### src/rtl/ps2_host_tx_pkg.sv
// Shared constants for the PS/2 host transmit path: FSM encodings, command bytes, parity helper.
package ps2_host_tx_pkg;

    localparam int unsigned DATA_W             = 8;
    localparam int unsigned DEF_INHIBIT_CYCLES = 5000;
    localparam int unsigned DEF_TIMEOUT_CYCLES = 750000;
    localparam int unsigned DEF_CNT_W          = 20;

    localparam logic [2:0] ST_IDLE      = 3'd0;
    localparam logic [2:0] ST_INHIBIT   = 3'd1;
    localparam logic [2:0] ST_RTS       = 3'd2;
    localparam logic [2:0] ST_SHIFT     = 3'd3;
    localparam logic [2:0] ST_ACK       = 3'd4;
    localparam logic [2:0] ST_WAIT_IDLE = 3'd5;

    localparam logic [7:0] PS2_CMD_SET_LED = 8'hED;
    localparam logic [7:0] PS2_CMD_RESET   = 8'hFF;
    localparam logic [7:0] PS2_CMD_ENABLE  = 8'hF4;
    localparam logic [7:0] PS2_ACK_BYTE    = 8'hFA;

    // Odd parity bit: makes the count of ones over data+parity odd.
    function automatic logic odd_parity(input logic [DATA_W-1:0] d);
        return ~^d;
    endfunction

endpackage

### src/rtl/ps2_host_tx_if.sv
// Command handshake between a requester and the PS/2 host transmitter.
interface ps2_host_tx_if
    import ps2_host_tx_pkg::*;
();
    logic              tx_start;
    logic [DATA_W-1:0] tx_data;
    logic              tx_busy;
    logic              tx_done;
    logic              tx_err;

    modport master (output tx_start, output tx_data,
                    input  tx_busy, input tx_done, input tx_err);
    modport slave  (input  tx_start, input tx_data,
                    output tx_busy, output tx_done, output tx_err);
endinterface

### src/rtl/ps2_line_sync.sv
// Two-flop synchronizer for one PS/2 pad plus falling-edge detect; idle-high reset value.
module ps2_line_sync (
    input  logic clk,
    input  logic reset,
    input  logic pad,
    output logic sync,
    output logic fall_c
);
    logic meta;
    logic prev;

    // Synchronizer chain and one-cycle history for edge detect.
    always_ff @(posedge clk) begin
        if (reset) begin
            meta <= 1'b1;
            sync <= 1'b1;
            prev <= 1'b1;
        end else begin
            meta <= pad;
            sync <= meta;
            prev <= sync;
        end
    end

    assign fall_c = prev & ~sync;
endmodule

### src/rtl/ps2_host_tx.sv
// PS/2 host-to-device transmitter: request-to-send, clocked-out odd-parity frame, ACK check.
module ps2_host_tx
    import ps2_host_tx_pkg::*;
#(
    parameter int unsigned INHIBIT_CYCLES = DEF_INHIBIT_CYCLES,
    parameter int unsigned TIMEOUT_CYCLES = DEF_TIMEOUT_CYCLES,
    parameter int unsigned CNT_W          = DEF_CNT_W
) (
    input  logic          clk,
    input  logic          reset,
    ps2_host_tx_if.slave  host,
    input  logic          ps2_clk_in,
    input  logic          ps2_data_in,
    output logic          ps2_clk_oe,
    output logic          ps2_data_oe
);
    localparam logic [CNT_W-1:0] INHIBIT_LAST = CNT_W'(INHIBIT_CYCLES - 1);
    localparam logic [CNT_W-1:0] TIMEOUT_LAST = CNT_W'(TIMEOUT_CYCLES - 1);

    logic [2:0]       state_q, state_d;
    logic [8:0]       shift_q, shift_d;
    logic [3:0]       bit_cnt_q, bit_cnt_d;
    logic [CNT_W-1:0] cnt_q, cnt_d, cnt_inc;
    logic             clk_oe_q, clk_oe_d;
    logic             data_oe_q, data_oe_d;
    logic             busy_q, busy_d;
    logic             done_q, done_d;
    logic             err_q, err_d;
    logic             abort;

    logic clk_sync, clk_fall;
    logic data_sync, data_fall_unused;

    ps2_line_sync u_clk_sync (
        .clk    (clk),
        .reset  (reset),
        .pad    (ps2_clk_in),
        .sync   (clk_sync),
        .fall_c (clk_fall)
    );

    ps2_line_sync u_data_sync (
        .clk    (clk),
        .reset  (reset),
        .pad    (ps2_data_in),
        .sync   (data_sync),
        .fall_c (data_fall_unused)
    );

    assign cnt_inc = (cnt_q == '1) ? cnt_q : cnt_q + CNT_W'(1);

    // Next-state and next-output logic.
    always_comb begin
        state_d   = state_q;
        shift_d   = shift_q;
        bit_cnt_d = bit_cnt_q;
        cnt_d     = cnt_q;
        clk_oe_d  = clk_oe_q;
        data_oe_d = data_oe_q;
        busy_d    = busy_q;
        done_d    = 1'b0;
        err_d     = 1'b0;
        abort     = 1'b0;

        case (state_q)
            ST_IDLE: begin
                clk_oe_d  = 1'b0;
                data_oe_d = 1'b0;
                busy_d    = 1'b0;
                // A start coinciding with a completion pulse waits one cycle.
                if (host.tx_start && !done_q && !err_q) begin
                    shift_d   = {odd_parity(host.tx_data), host.tx_data};
                    bit_cnt_d = 4'd0;
                    cnt_d     = '0;
                    busy_d    = 1'b1;
                    clk_oe_d  = 1'b1;
                    state_d   = ST_INHIBIT;
                end
            end
            ST_INHIBIT: begin
                if (cnt_q == INHIBIT_LAST) begin
                    clk_oe_d  = 1'b0;
                    data_oe_d = 1'b1;
                    cnt_d     = '0;
                    state_d   = ST_RTS;
                end else begin
                    cnt_d = cnt_inc;
                end
            end
            ST_RTS: begin
                cnt_d   = '0;
                state_d = ST_SHIFT;
            end
            ST_SHIFT: begin
                if (clk_fall) begin
                    cnt_d = '0;
                    if (bit_cnt_q == 4'd9) begin
                        data_oe_d = 1'b0;
                        bit_cnt_d = 4'd10;
                        state_d   = ST_ACK;
                    end else begin
                        data_oe_d = ~shift_q[0];
                        shift_d   = {1'b0, shift_q[8:1]};
                        bit_cnt_d = bit_cnt_q + 4'd1;
                    end
                end else if (cnt_q == TIMEOUT_LAST) begin
                    abort = 1'b1;
                end else begin
                    cnt_d = cnt_inc;
                end
            end
            ST_ACK: begin
                if (clk_fall) begin
                    cnt_d = '0;
                    if (!data_sync) begin
                        state_d = ST_WAIT_IDLE;
                    end else begin
                        err_d   = 1'b1;
                        busy_d  = 1'b0;
                        state_d = ST_IDLE;
                    end
                end else if (cnt_q == TIMEOUT_LAST) begin
                    abort = 1'b1;
                end else begin
                    cnt_d = cnt_inc;
                end
            end
            ST_WAIT_IDLE: begin
                if (clk_sync && data_sync) begin
                    done_d  = 1'b1;
                    busy_d  = 1'b0;
                    state_d = ST_IDLE;
                end else if (clk_fall) begin
                    cnt_d = '0;
                end else if (cnt_q == TIMEOUT_LAST) begin
                    abort = 1'b1;
                end else begin
                    cnt_d = cnt_inc;
                end
            end
            default: begin
                clk_oe_d  = 1'b0;
                data_oe_d = 1'b0;
                busy_d    = 1'b0;
                state_d   = ST_IDLE;
            end
        endcase

        if (abort) begin
            clk_oe_d  = 1'b0;
            data_oe_d = 1'b0;
            busy_d    = 1'b0;
            err_d     = 1'b1;
            state_d   = ST_IDLE;
        end
    end

    // State and registered-output update.
    always_ff @(posedge clk) begin
        if (reset) begin
            state_q   <= ST_IDLE;
            shift_q   <= '0;
            bit_cnt_q <= '0;
            cnt_q     <= '0;
            clk_oe_q  <= 1'b0;
            data_oe_q <= 1'b0;
            busy_q    <= 1'b0;
            done_q    <= 1'b0;
            err_q     <= 1'b0;
        end else begin
            state_q   <= state_d;
            shift_q   <= shift_d;
            bit_cnt_q <= bit_cnt_d;
            cnt_q     <= cnt_d;
            clk_oe_q  <= clk_oe_d;
            data_oe_q <= data_oe_d;
            busy_q    <= busy_d;
            done_q    <= done_d;
            err_q     <= err_d;
        end
    end

    assign ps2_clk_oe   = clk_oe_q;
    assign ps2_data_oe  = data_oe_q;
    assign host.tx_busy = busy_q;
    assign host.tx_done = done_q;
    assign host.tx_err  = err_q;
endmodule
### src/flat_wrapper.sv
// flat-port wrapper written by rule: the top's interface ports become plain ports
module ps2_host_tx_flat import ps2_host_tx_pkg::*;
#(
    parameter int unsigned INHIBIT_CYCLES = DEF_INHIBIT_CYCLES,
    parameter int unsigned TIMEOUT_CYCLES = DEF_TIMEOUT_CYCLES,
    parameter int unsigned CNT_W          = DEF_CNT_W
)
  (clk, reset, ps2_clk_in, ps2_data_in, ps2_clk_oe, ps2_data_oe, host_tx_start, host_tx_data, host_tx_busy, host_tx_done, host_tx_err);
  ps2_host_tx_if host_i ();
  input  logic clk;
  input  logic reset;
  input  logic ps2_clk_in;
  input  logic ps2_data_in;
  output logic ps2_clk_oe;
  output logic ps2_data_oe;
  input wire logic [$bits(host_i.tx_start)-1:0] host_tx_start;
  input wire logic [$bits(host_i.tx_data)-1:0] host_tx_data;
  output wire logic [$bits(host_i.tx_busy)-1:0] host_tx_busy;
  output wire logic [$bits(host_i.tx_done)-1:0] host_tx_done;
  output wire logic [$bits(host_i.tx_err)-1:0] host_tx_err;
  assign host_i.tx_start = host_tx_start;
  assign host_i.tx_data = host_tx_data;
  assign host_tx_busy = host_i.tx_busy;
  assign host_tx_done = host_i.tx_done;
  assign host_tx_err = host_i.tx_err;
  ps2_host_tx #(.INHIBIT_CYCLES(INHIBIT_CYCLES), .TIMEOUT_CYCLES(TIMEOUT_CYCLES), .CNT_W(CNT_W)) u_core (.clk(clk), .reset(reset), .host(host_i), .ps2_clk_in(ps2_clk_in), .ps2_data_in(ps2_data_in), .ps2_clk_oe(ps2_clk_oe), .ps2_data_oe(ps2_data_oe));
endmodule
### config.mk
export PLATFORM = ihp-sg13g2
export DESIGN_NAME = ps2_host_tx_flat
export DESIGN_NICKNAME = d
export VERILOG_FILES = /design/src/rtl/ps2_host_tx_pkg.sv /design/src/rtl/ps2_host_tx_if.sv /design/src/rtl/ps2_line_sync.sv /design/src/rtl/ps2_host_tx.sv /design/src/flat_wrapper.sv
export SDC_FILE = /design/constraint.sdc
export NUM_CORES = 1
export LEC_CHECK = 0
export ABC_CLOCK_PERIOD_IN_PS = 1400
export BUFFER_PORTS_ARGS = -buffer_cell sg13g2_buf_2
export CAP_MARGIN = 20
export CORE_MARGIN = 25
export CORE_UTILIZATION = 59
export DETAILED_ROUTE_END_ITERATION = 6
export PLACE_DENSITY = 0.8
export SYNTH_ARGS = -nofsm -noshare
export SYNTH_HDL_FRONTEND = slang
export SYNTH_SLANG_ARGS = --single-unit
### constraint.sdc
create_clock -name clk -period 1.4 [get_ports clk]
set_input_delay 0.07 -clock clk [delete_from_list [all_inputs] [get_ports clk]]
set_output_delay 0.07 -clock clk [all_outputs]
set_load 0.005 [all_outputs]
==> results of run 1 <==
[area by class of cell]
cell class                 count  area share
inverter                      15      0.0138
sequential                    46       0.380
tie                           46      0.0562
clock inverter                 2     0.00183
multi-input combinational    244       0.418
timing repair buffer          71       0.108
clock buffer                   9      0.0220
[stage by stage]
step                setup TNS (ns)  cells
global placement                 0    412
finish                           0    433
CTS                              0    425
floorplan                        0    369
detailed placement               0    412
global route                 -1.04    433
[placed cells by master, fill, tap and decap left out, types with 3 or more instances in the layout]
cell / count
inv_1: 17
a221oi_1: 8
tiehi: 46
buf_2: 26
o21ai_1: 13
nand3b_1: 3
a21o_1: 3
mux2_1: 9
nor2b_1: 3
nand2b_1: 14
nor3_2: 4
nor4_2: 3
buf_4: 11
or2_1: 8
nor4_1: 4
buf_8: 3
nor3_1: 10
and2_1: 8
a21oi_1: 46
dfrbpq_1: 45
a22oi_1: 4
xnor2_1: 7
nand2_1: 32
buf_1: 38
nand4_1: 7
nand3_1: 19
nor2_1: 21
a21oi_2: 5
[per-layer routing]
| layer | global-route usage | vias to the layer above | part of all wire |
|---|---|---|---|
| Metal1 | - | 1348 | - |
| Metal2 | 0.155 | 1130 | 0.50 |
| Metal3 | 0.105 | 91 | 0.44 |
| Metal4 | 0 | 2 | 0.054 |
| Metal5 | 0 | - | 0.0024 |
[what timing repair did]
action	in CTS	in global routing
hold buffers	2	0
endpoints found under the hold margin	2	0
endpoints found under the setup margin	0	34
setup buffers	0	9
gates resized for setup	0	26
[path summary, 6_finish.rpt]
path                           start                      end
max reg2reg         u_core.cnt_q[11]          u_core.cnt_q[3]
max                 u_core.cnt_q[11]          u_core.cnt_q[3]
min                            reset       u_core.host.tx_err
min reg2reg  u_core.u_data_sync.meta  u_core.u_data_sync.sync
[cell families (layout without fill, tap and decap cells)]
group / count (synthesis) / count (layout) / share of synthesized area
mux: 9 / 9 / 0.0329
buf+inv: 33 / 97 / 0.0523
simple gates: 145 / 145 / 0.267
other cells: 1 / 46 / 0.00146
compound gates: 81 / 81 / 0.166
xor+xnor: 9 / 9 / 0.0263
flops: 46 / 46 / 0.454
[synth_stat cells (8+ instances only)]
| master | number | area, um^2 |
|---|---|---|
| dfrbpq_1 | 46 | 2250 |
| a221oi_1 | 8 | 116 |
| nand2b_1 | 14 | 127 |
| and2_1 | 9 | 81.6 |
| nand3_1 | 19 | 172 |
| buf_2 | 8 | 72.6 |
| nor3_1 | 13 | 118 |
| inv_1 | 15 | 81.6 |
| mux2_1 | 9 | 163 |
| nor2_1 | 21 | 152 |
| or2_1 | 8 | 72.6 |
| o21ai_1 | 13 | 118 |
| a21oi_1 | 47 | 426 |
| nand2_1 | 32 | 232 |
| buf_1 | 8 | 58.1 |
[flip-flops by register name, summed over array words and instances (netlist names)]
register                 cells
u_core.cnt_q                20
u_core.shift_q               9
u_core.bit_cnt_q             4
u_core.state_q               3
u_core.host.tx_busy          1
u_core.host.tx_done          1
u_core.host.tx_err           1
u_core.ps2_clk_oe            1
u_core.ps2_data_oe           1
u_core.u_clk_sync.meta       1
u_core.u_clk_sync.prev       1
u_core.u_clk_sync.sync       1
u_core.u_data_sync.meta      1
u_core.u_data_sync.sync      1
[power groups by stage]
stage | Combinational (mW) | Sequential (mW) | Clock [mW]
5_1_grt | 1.26 | 2.05 | 0.592
4_1_cts | 1.00 | 2.03 | 0.539
3_5_place_dp | 0.993 | 2.06 | 0
3_3_place_gp | 0.974 | 2.05 | 0
6_report | 1.15 | 2.04 | 0.522
2_1_floorplan | 0.771 | 2.02 | 0
==> results.md, run 1 <==
* Die height at 142 um
* Pre-CTS setup slack at 0.0279 ns
* Pins Over Slew Limit at 0
* Max_cap viols at 0
* Levels on crit path at 8
* Post-Synthesis Cell Area at 4960 um^2
* Register area share after synthesis at 0.454
* Int Power at 2.68 mW
* Switching Share at 0.276
* Max clock buf depth at 2
* Synthesized area per cell at 15.3 um^2
* CP top delay family: simple AND/OR/NAND/NOR gates
* Max-fanout violation count at 0
* Status: complete, no violations
* Clock network power share at 0.141
* Slowest cell on crit path: dfrbpq_1
* WP data arrival at 1.48 ns
* Syn. warnings at 1
* CTS H-tree depth at 3
* Largest net degree at the start of global routing at 9
* TritonCTS Buffers at 9
* Worst slew margin at 0.910
* Leak at 152 nW
* FMAX at 0.728 GHz
* Metal2 wire length at 4.60 mm
* Final Util at 0.749
* Number of DRC markers in iteration 0 at 282
* Synth Register Bits at 46
* Slowest stage delay, CP at 0.18 ns
* Net total in the final layout at 446
* P_sw at 1.02 mW
* Worst-Margin Slew at 0.226 ns
* Metal4 Wirelength at 497 um
* Critical path required time at 1.50 ns
* Tcrit/Tclk final at 0.982
* Setup violators final at 0
* Remaining Overflow, GRT at 0
* Vias in the first global route at 2530
* Final ANT Viol Nets at 0
* Die ar. at 20100 um^2
* CP Max Fanout at 6
* Core footprint at 7930 um^2
* Hold Crit Class: input port to flip-flop
* DRT Pass-1 Iters at 4
* Die X at 142 um
* RSZ-0062 raised after global routing: yes
* Power Total at 3.71 mW
* DR vias/cell at 5.94
* Synth cell types at 32
* Comb power frac at 0.310
* Antenna Cells at 0
* Flop2flop setup slack at 0.03 ns
* Total length of routed wires at 9.20 mm
* Cells after synthesis at 324
* Vias post-DR at 2571
* Top Ports at 18
* Worst hold path depth at 2
* CTS Sinks at 46
* Routability cong. at 0.497
* Ys flop type: dfrbpq_1
* First-pass GRT wire length at 14.6 mm
* Initial core utilization at 0.626
* Total track usage at 0.0635
* TritonCTS clock tree: built
* CP endpoint kind: flip-flop
* Fillcell total at 370
* Final Hold Fails at 0
* Pwr per Cell Area at 625 nW/um^2
* WL/cell at 21.2 um
* Area growth syn-to-layout at 19.6%
* Layout Skew at 0.00772 ns
* Peak VDD IR at 7.41 mV
* DR DRC count at 0
* # Taps at 0
* Final instance area at 5940 um^2
* DR WL Metal3 at 4.08 mm
* Worst path bufs/invs at 2
* Fin worst setup slack at 0.0258 ns
* Setup Crit Path Kind: flip-flop to flip-flop
* Reg clk slew, reported paths at 0.05 ns
* R2R depth at 8
* Clock root cell: buf_4
* Worst Setup Start Kind: flip-flop
* Placed cell areas at 5600 um^2
* Clock Latency Late Sink at 0.23 ns
* Port bufs at 17
* Worst hold slack at 0.0190 ns
* Register Area at 2260 um^2
* Crit-path cells: or3_1 > nor4_2 > buf_2 > and4_1 > a21oi_2 > buf_1 > a21oi_1 > nor3_2
* Sequential fraction of design power at 0.549
* Area of the multi-input gates at 2480 um^2
* Share of cells above drive strength 1 at 0.136
* Row cnt at 23
* Minimum clock period at 1.37 ns
* DP HPWL at 6.81 mm
* Initial antenna violation count at 0
(Power assumes the default switching activity.)
==> inputs of run 2 (changes only) <==
--- a/config.mk
+++ b/config.mk
@@ -5,6 +5,7 @@
 export SDC_FILE = /design/constraint.sdc
 export NUM_CORES = 1
 export LEC_CHECK = 0
+export ABC_AREA = 1
 export ABC_CLOCK_PERIOD_IN_PS = 1400
 export BUFFER_PORTS_ARGS = -buffer_cell sg13g2_buf_2
 export CAP_MARGIN = 20
==> results.md, run 2 <==
* Clock Latency Late Sink at 0.23 ns (about the same)
* Total track usage at 0.0682 (+0.00470)
* Register area share after synthesis at 0.458 (+0.00434)
* RSZ-0062 raised after global routing: yes
* Die X at 141 um (-0.31%)
* CTS H-tree depth at 3 (unchanged)
* Most common cell after layout, fill and taps aside: buf_1
* DP HPWL at 7.38 mm (+8.5%)
* Synth top area share at 0.458 (+0.00434)
* Initial core utilization at 0.623 (-0.00267)
* TritonCTS clock tree: built
* Top Ports at 18 (unchanged)
* Worst hold slack at 0.0683 ns (+0.0493 ns)
* CP endpoint kind: flip-flop
* Setup Crit Path Kind: flip-flop to flip-flop
* Net total in the final layout at 500 (+12%)
* Placed cell areas at 5800 um^2 (+3.6%)
* Peak VDD IR at 7.53 mV (+1.7%)
* Minimum clock period at 1.70 ns (+0.327 ns)
* Max_cap viols at 0 (unchanged)
* Core footprint at 7890 um^2 (-0.53%)
* Largest net degree at the start of global routing at 9 (unchanged)
* CTS Sinks at 46 (unchanged)
* Area of the multi-input gates at 2520 um^2 (+1.7%)
* Violated checks: setup timing
* Setup violators final at 23 (+23)
* Final ANT Viol Nets at 0 (unchanged)
* Max-fanout violation count at 0 (unchanged)
* Vias in the first global route at 2667 (+5.4%)
* DR DRC count at 0 (unchanged)
* Metal2 wire length at 5.11 mm (+11%)
* # Taps at 0 (unchanged)
* Metal4 Wirelength at 465 um (-6.4%)
* Leak at 130 nW (-14%)
* Area growth syn-to-layout at 29.0%
* Xor/xnor share of the synthesized area at 0.0590 (+0.0327)
* Synthesized area per cell at 13.9 um^2 (-9.3%)
* Post-synthesis compound-gate area fraction at 0.144 (-0.0227)
* Largest register FFs at 20 (unchanged)
* Layout Skew at 0.00878 ns (+0.00106 ns)
* Share of cells above drive strength 1 at 0.203 (+0.0670)
* DR WL Metal3 at 3.95 mm (-3.1%)
* Most frequent cell after synthesis: nand2_1
* Final Util at 0.804 (+0.0553)
* Initial antenna violation count at 0 (unchanged)
* Port bufs at 17 (unchanged)
* Largest regs: u_core.cnt_q x20, u_core.shift_q x9, u_core.bit_cnt_q x4
* Vias post-DR at 2626 (+2.1%)
* Pwr per Cell Area at 572 nW/um^2 (-8.4%)
* Ys flop type: dfrbpq_1
* Final TNS setup at -5.43 ns (-5.43 ns)
* Total length of routed wires at 9.57 mm (+4.0%)
* Syn. warnings at 1 (unchanged)
* WL/cell at 19.4 um (-8.4%)
* Synth top area cells: dfrbpq_1 (46%), nand2_1 (11%), a21oi_1 (9.0%)
* Cell taking the most area after synthesis: dfrbpq_1
* Register Area at 2260 um^2 (+0.16%)
* WP data arrival at 1.81 ns (+0.33 ns)
* Die ar. at 20000 um^2 (-0.61%)
* Most frequent cells in the layout: buf_1 (57), tiehi (46), nand2_1 (44)
* Tcrit/Tclk final at 1.21 (+0.233)
* Fillcell total at 345 (-6.8%)
* Biggest register: u_core.cnt_q
* Hold Crit Class: input port to flip-flop
* Largest family of logic cells by synthesized area: simple AND/OR/NAND/NOR gates
* FMAX at 0.588 GHz (-19%)
* Final Hold Fails at 0 (unchanged)
* Number of DRC markers in iteration 0 at 221 (-22%)
* Post-Synthesis Cell Area at 4920 um^2 (-0.95%)
* CP Max Fanout at 4 (-2)
* DRT Pass-1 Iters at 4 (unchanged)
* Routability cong. at 0.466 (-6.1%)
* First-pass GRT wire length at 15.4 mm (+5.4%)
* Synth cell types at 26 (-19%)
* Cells after synthesis at 354 (+9.3%)
* Mux cell area share after synthesis at 0 (-0.0329)
* Simple logic cell fraction of the synthesized area at 0.269 (+0.00255)
* Clock root cell: buf_4
* Antenna Cells at 0 (unchanged)
* Worst slew margin at 0.912 (+0.00235)
* Post-synth top cells: nand2_1 (74), a21oi_1 (49), dfrbpq_1 (46)
* Critical path required time at 1.50 ns (about the same)
* Status: finished, violations left
* Fin worst setup slack at -0.301 ns (-0.327 ns)
* TritonCTS Buffers at 9 (unchanged)
* DR vias/cell at 5.34 (-10%)
* Remaining Overflow, GRT at 0 (unchanged)
* Pins Over Slew Limit at 0 (unchanged)
* Die height at 141 um (-0.31%)
* Worst Setup Start Kind: flip-flop
* Final instance area at 6340 um^2 (+6.8%)
* Max clock buf depth at 2 (unchanged)
* Reg clk slew, reported paths at 0.05 ns (about the same)
* Synth Register Bits at 46 (unchanged)
* Row cnt at 23 (unchanged)
* Worst-Margin Slew at 0.220 ns (-0.00588 ns)
-- run 2: cell families (layout without fill, tap and decap cells) --
kind of cell / count (synthesis) / after routing
DFF: 46 / 46
and+or+nand+nor: 160 / 160
AOI/OAI and AO/OA: 74 / 74
buffers and inverters: 53 / 146
xor gates and xnor gates: 20 / 20
other: 1 / 46
-- run 2: power breakdown --
part	switching [mW]	total [mW]	internal (mW)
sequential	0.0708	2.07	2.00
combinational	0.586	0.989	0.403
clock	0.292	0.573	0.280
total	0.949	3.63	2.68
-- run 2: path summary, 6_finish.rpt --
kind / from / cells after the start / end / slack (ns)
setup reg to reg: u_core.cnt_q[1] / 12 / u_core.cnt_q[14] / -0.30
hold reg to reg: u_core.u_clk_sync.meta / 1 / u_core.u_clk_sync.sync / 0.27
setup / recovery: u_core.cnt_q[1] / 12 / u_core.cnt_q[14] / -0.30
hold / removal: reset / 4 / u_core.bit_cnt_q[3] / 0.07
-- run 2: repair_timing --
action / in CTS / in global routing
hold buffers: 3 / 0
gates resized for setup: 6 / 49
hold endpoints to repair: 3 / 0
setup buffers: 7 / 2
pin swaps: 3 / 10
setup endpoints to repair: 25 / 34
-- run 2: worst max-delay path: stages, from the launching register on --
cell and delay (ns):
dfrbpq_2 0.20, nand3_1 0.13, nor3_2 0.13, nand4_1 0.16
nor3_2 0.14, nand4_1 0.16, nor3_2 0.14, nand4_1 0.10
buf_2 0.13, buf_8 0.09, nand2_1 0.05, nand2_2 0.07
a21oi_2 0.06
-- run 2: area by class of cell --
type / instances / share of cell area
sequential: 46 / 0.356
timing repair buffer: 89 / 0.130
tie: 46 / 0.0526
clock inverter: 2 / 0.00172
inverter: 41 / 0.0355
clock buffer: 14 / 0.0263
multi-input combinational: 254 / 0.398
-- run 2: through the flow --
stage / setup slack [ns] / cells / power [mW]
2_1_floorplan: -0.470 / 399 / 2.59
3_3_place_gp: -0.0503 / 464 / 2.92
4_1_cts: -0.160 / 490 / 3.56
3_5_place_dp: -0.203 / 464 / 2.95
5_1_grt: -0.457 / 492 / 3.82
6_report: -0.301 / 492 / 3.63
-- run 2: per-layer routing --
layer,global-route usage,vias up,share of wire
Metal1,-,1413,-
Metal2,0.178,1119,0.53
Metal3,0.103,90,0.41
Metal4,0,4,0.049
Metal5,0,-,0.0040
==> inputs of run 3 (changes only) <==
--- a/config.mk
+++ b/config.mk
@@ -12,6 +12,7 @@
 export CORE_MARGIN = 25
 export CORE_UTILIZATION = 59
 export DETAILED_ROUTE_END_ITERATION = 6
+export GPL_TIMING_DRIVEN = 0
 export PLACE_DENSITY = 0.8
 export SYNTH_ARGS = -nofsm -noshare
 export SYNTH_HDL_FRONTEND = slang
==> results.md, run 3 (synthesis results as in run 2) <==
* Slowest stage delay, CP at 0.19 ns (about the same)
* Number of DRC markers in iteration 0 at 251 (+14%)
* Placed cell areas at 5480 um^2 (-5.4%)
* Clock root cell: buf_4
* CTS Sinks at 46 (unchanged)
* Die height at 141 um (unchanged)
* Share of cells above drive strength 1 at 0.199 (-0.00408)
* Setup Crit Path Kind: flip-flop to flip-flop
* Final Hold Fails at 0 (unchanged)
* Biggest register: u_core.cnt_q
* Fillcell total at 351 (+1.7%)
* Crit-path cells: nand3_1 > nor3_2 > nand4_1 > buf_2 > nor3_2 > nand4_1 > nor3_2 > nand4_1 > buf_4 > buf_8 > buf_16 > buf_16 > nand2_1 > nand2_2 > a21oi_2
* Initial core utilization at 0.623 (unchanged)
* Most common cell after layout, fill and taps aside: nand2_1
* CTS H-tree depth at 3 (unchanged)
* # Taps at 0 (unchanged)
* Row cnt at 23 (unchanged)
* Setup violators final at 24 (+4.3%)
* Pre-CTS setup slack at -1.14 ns (-0.935 ns)
* Pwr per Cell Area at 570 nW/um^2 (-0.43%)
* Antenna Cells at 0 (unchanged)
* Peak VDD IR at 10.6 mV (+41%)
* R2R depth at 15 (+3)
* Total track usage at 0.0677 (-0.000508)
* Leak at 133 nW (+2.4%)
* CP Max Fanout at 8 (+4)
* FMAX at 0.534 GHz (-9.1%)
* First-pass GRT wire length at 15.5 mm (+0.84%)
* Flop2flop setup slack at -0.47 ns (-0.17 ns)
* Slowest cell on crit path: dfrbpq_2
* Core footprint at 7890 um^2 (unchanged)
* Hold Crit Class: input port to flip-flop
* TritonCTS clock tree: built
* Worst hold path depth at 2 (-2)
* Status: finished, violations left
* Die X at 141 um (unchanged)
* Worst hold slack at 0.0173 ns (-0.0510 ns)
* Die ar. at 20000 um^2 (unchanged)
* Worst Setup SP: u_core.cnt_q[1]
* DP HPWL at 6.73 mm (-8.9%)
* WL/cell at 20.1 um (+3.2%)
* Most frequent cells in the layout: nand2_1 (58), buf_1 (50), tiehi (46)
* Total length of routed wires at 9.67 mm (+1.1%)
* Largest register FFs at 20 (unchanged)
* FF-to-FF Start: u_core.cnt_q[1]
* Vias post-DR at 2663 (+1.4%)
* RR Endpoint: u_core.cnt_q[9]
* Initial antenna violation count at 0 (unchanged)
* Largest regs: u_core.cnt_q x20, u_core.shift_q x9, u_core.bit_cnt_q x4
* Final instance area at 6260 um^2 (-1.3%)
* Vias in the first global route at 2552 (-4.3%)
* Worst-Margin Slew at 0.329 ns (+0.108 ns)
* Largest net degree at the start of global routing at 9 (unchanged)
* TritonCTS Buffers at 9 (unchanged)
* DR DRC count at 0 (unchanged)
* Reg clk slew, reported paths at 0.05 ns (about the same)
* Clock Latency Late Sink at 0.23 ns (about the same)
* RSZ-0062 raised after global routing: yes
* Worst path bufs/invs at 5 (+3)
* Area growth syn-to-layout at 27.3%
* Pins Over Slew Limit at 0 (unchanged)
* Layout Skew at 0.00861 ns (-0.000164 ns)
* Routability cong. at 0.470 (+0.86%)
* Fin worst setup slack at -0.471 ns (-0.170 ns)
* CP endpoint kind: flip-flop
* Tcrit/Tclk final at 1.34 (+0.122)
* Violated checks: setup timing
* Worst Setup Start Kind: flip-flop
* Net total in the final layout at 491 (-1.8%)
* Worst slew margin at 0.869 (-0.0432)
* Max-fanout violation count at 0 (unchanged)
* Final ANT Viol Nets at 0 (unchanged)
* Port bufs at 16 (-1)
* Max clock buf depth at 2 (unchanged)
* DR vias/cell at 5.52 (+3.5%)
* Critical path required time at 1.50 ns (about the same)
* Remaining Overflow, GRT at 0 (unchanged)
* Max_cap viols at 0 (unchanged)
* WP data arrival at 1.97 ns (+0.16 ns)
* Top Ports at 18 (unchanged)
* DRT Pass-1 Iters at 4 (unchanged)
* CP top delay family: simple AND/OR/NAND/NOR gates
* Hold Startpoint: ps2_clk_in
* Hold EP: u_core.u_clk_sync.meta
* Minimum clock period at 1.87 ns (+0.170 ns)
==> run 3: through the flow <==
| step | cells | setup TNS, ns | power (mW) | utilization |
|---|---|---|---|---|
| after floorplan | 399 | -8.23 | 2.59 | - |
| after global placement | 415 | -16.45 | 2.78 | 0.684 |
| after detailed placement | 427 | -20.74 | 2.84 | 0.695 |
| after CTS | 474 | -8.59 | 3.48 | 0.775 |
| after global routing | 482 | -11.66 | 3.75 | 0.794 |
| final | 482 | -8.44 | 3.57 | 0.794 |
==> run 3: worst max-delay path by stage <==
stage / endpoint / slack [ns] / cells past startpoint
final: u_core.cnt_q[9] / -0.47 / 15
after global routing: u_core.cnt_q[8] / -0.61 / 15
after CTS: u_core.cnt_q[8] / -0.46 / 15
after detailed placement: u_core.cnt_q[9] / -1.14 / 14
after global placement: u_core.cnt_q[8] / -0.83 / 12
after floorplan: u_core.cnt_q[8] / -0.47 / 12
==> run 3: report_power, final <==
| group | total [mW] | internal (mW) | switching, mW |
|---|---|---|---|
| Clock | 0.573 | 0.273 | 0.300 |
| Combinational | 0.925 | 0.341 | 0.584 |
| Sequential | 2.07 | 2.00 | 0.0702 |
==> run 3: layout make-up <==
type / count / area (um^2) / share of cell area
clock inverter: 2 / 10.9 / 0.00174
buffer: 12 / 136 / 0.0217
sequential: 46 / 2270 / 0.363
tie: 46 / 334 / 0.0533
inverter: 41 / 230 / 0.0368
timing repair buffer: 68 / 646 / 0.103
clock buffer: 13 / 160 / 0.0255
multi-input combinational: 254 / 2470 / 0.395
==> run 3: per-layer routing <==
metal | routed length (um) | vias to the layer above | global-route usage | part of all wire
Metal1 | - | 1396 | - | -
Metal3 | 4120 | 86 | 0.102 | 0.43
Metal4 | 453 | 0 | 0 | 0.047
Metal5 | 0 | - | 0 | 0
Metal2 | 5100 | 1181 | 0.177 | 0.53
==> run 3: timing repair <==
| action | CTS | global route |
|---|---|---|
| pin swaps | 15 | 15 |
| resized for setup | 44 | 23 |
| endpoints found under the hold margin | 1 | 0 |
| setup buffers | 38 | 12 |
| setup endpoints to repair | 32 | 34 |
| hold buffers | 1 | 0 |
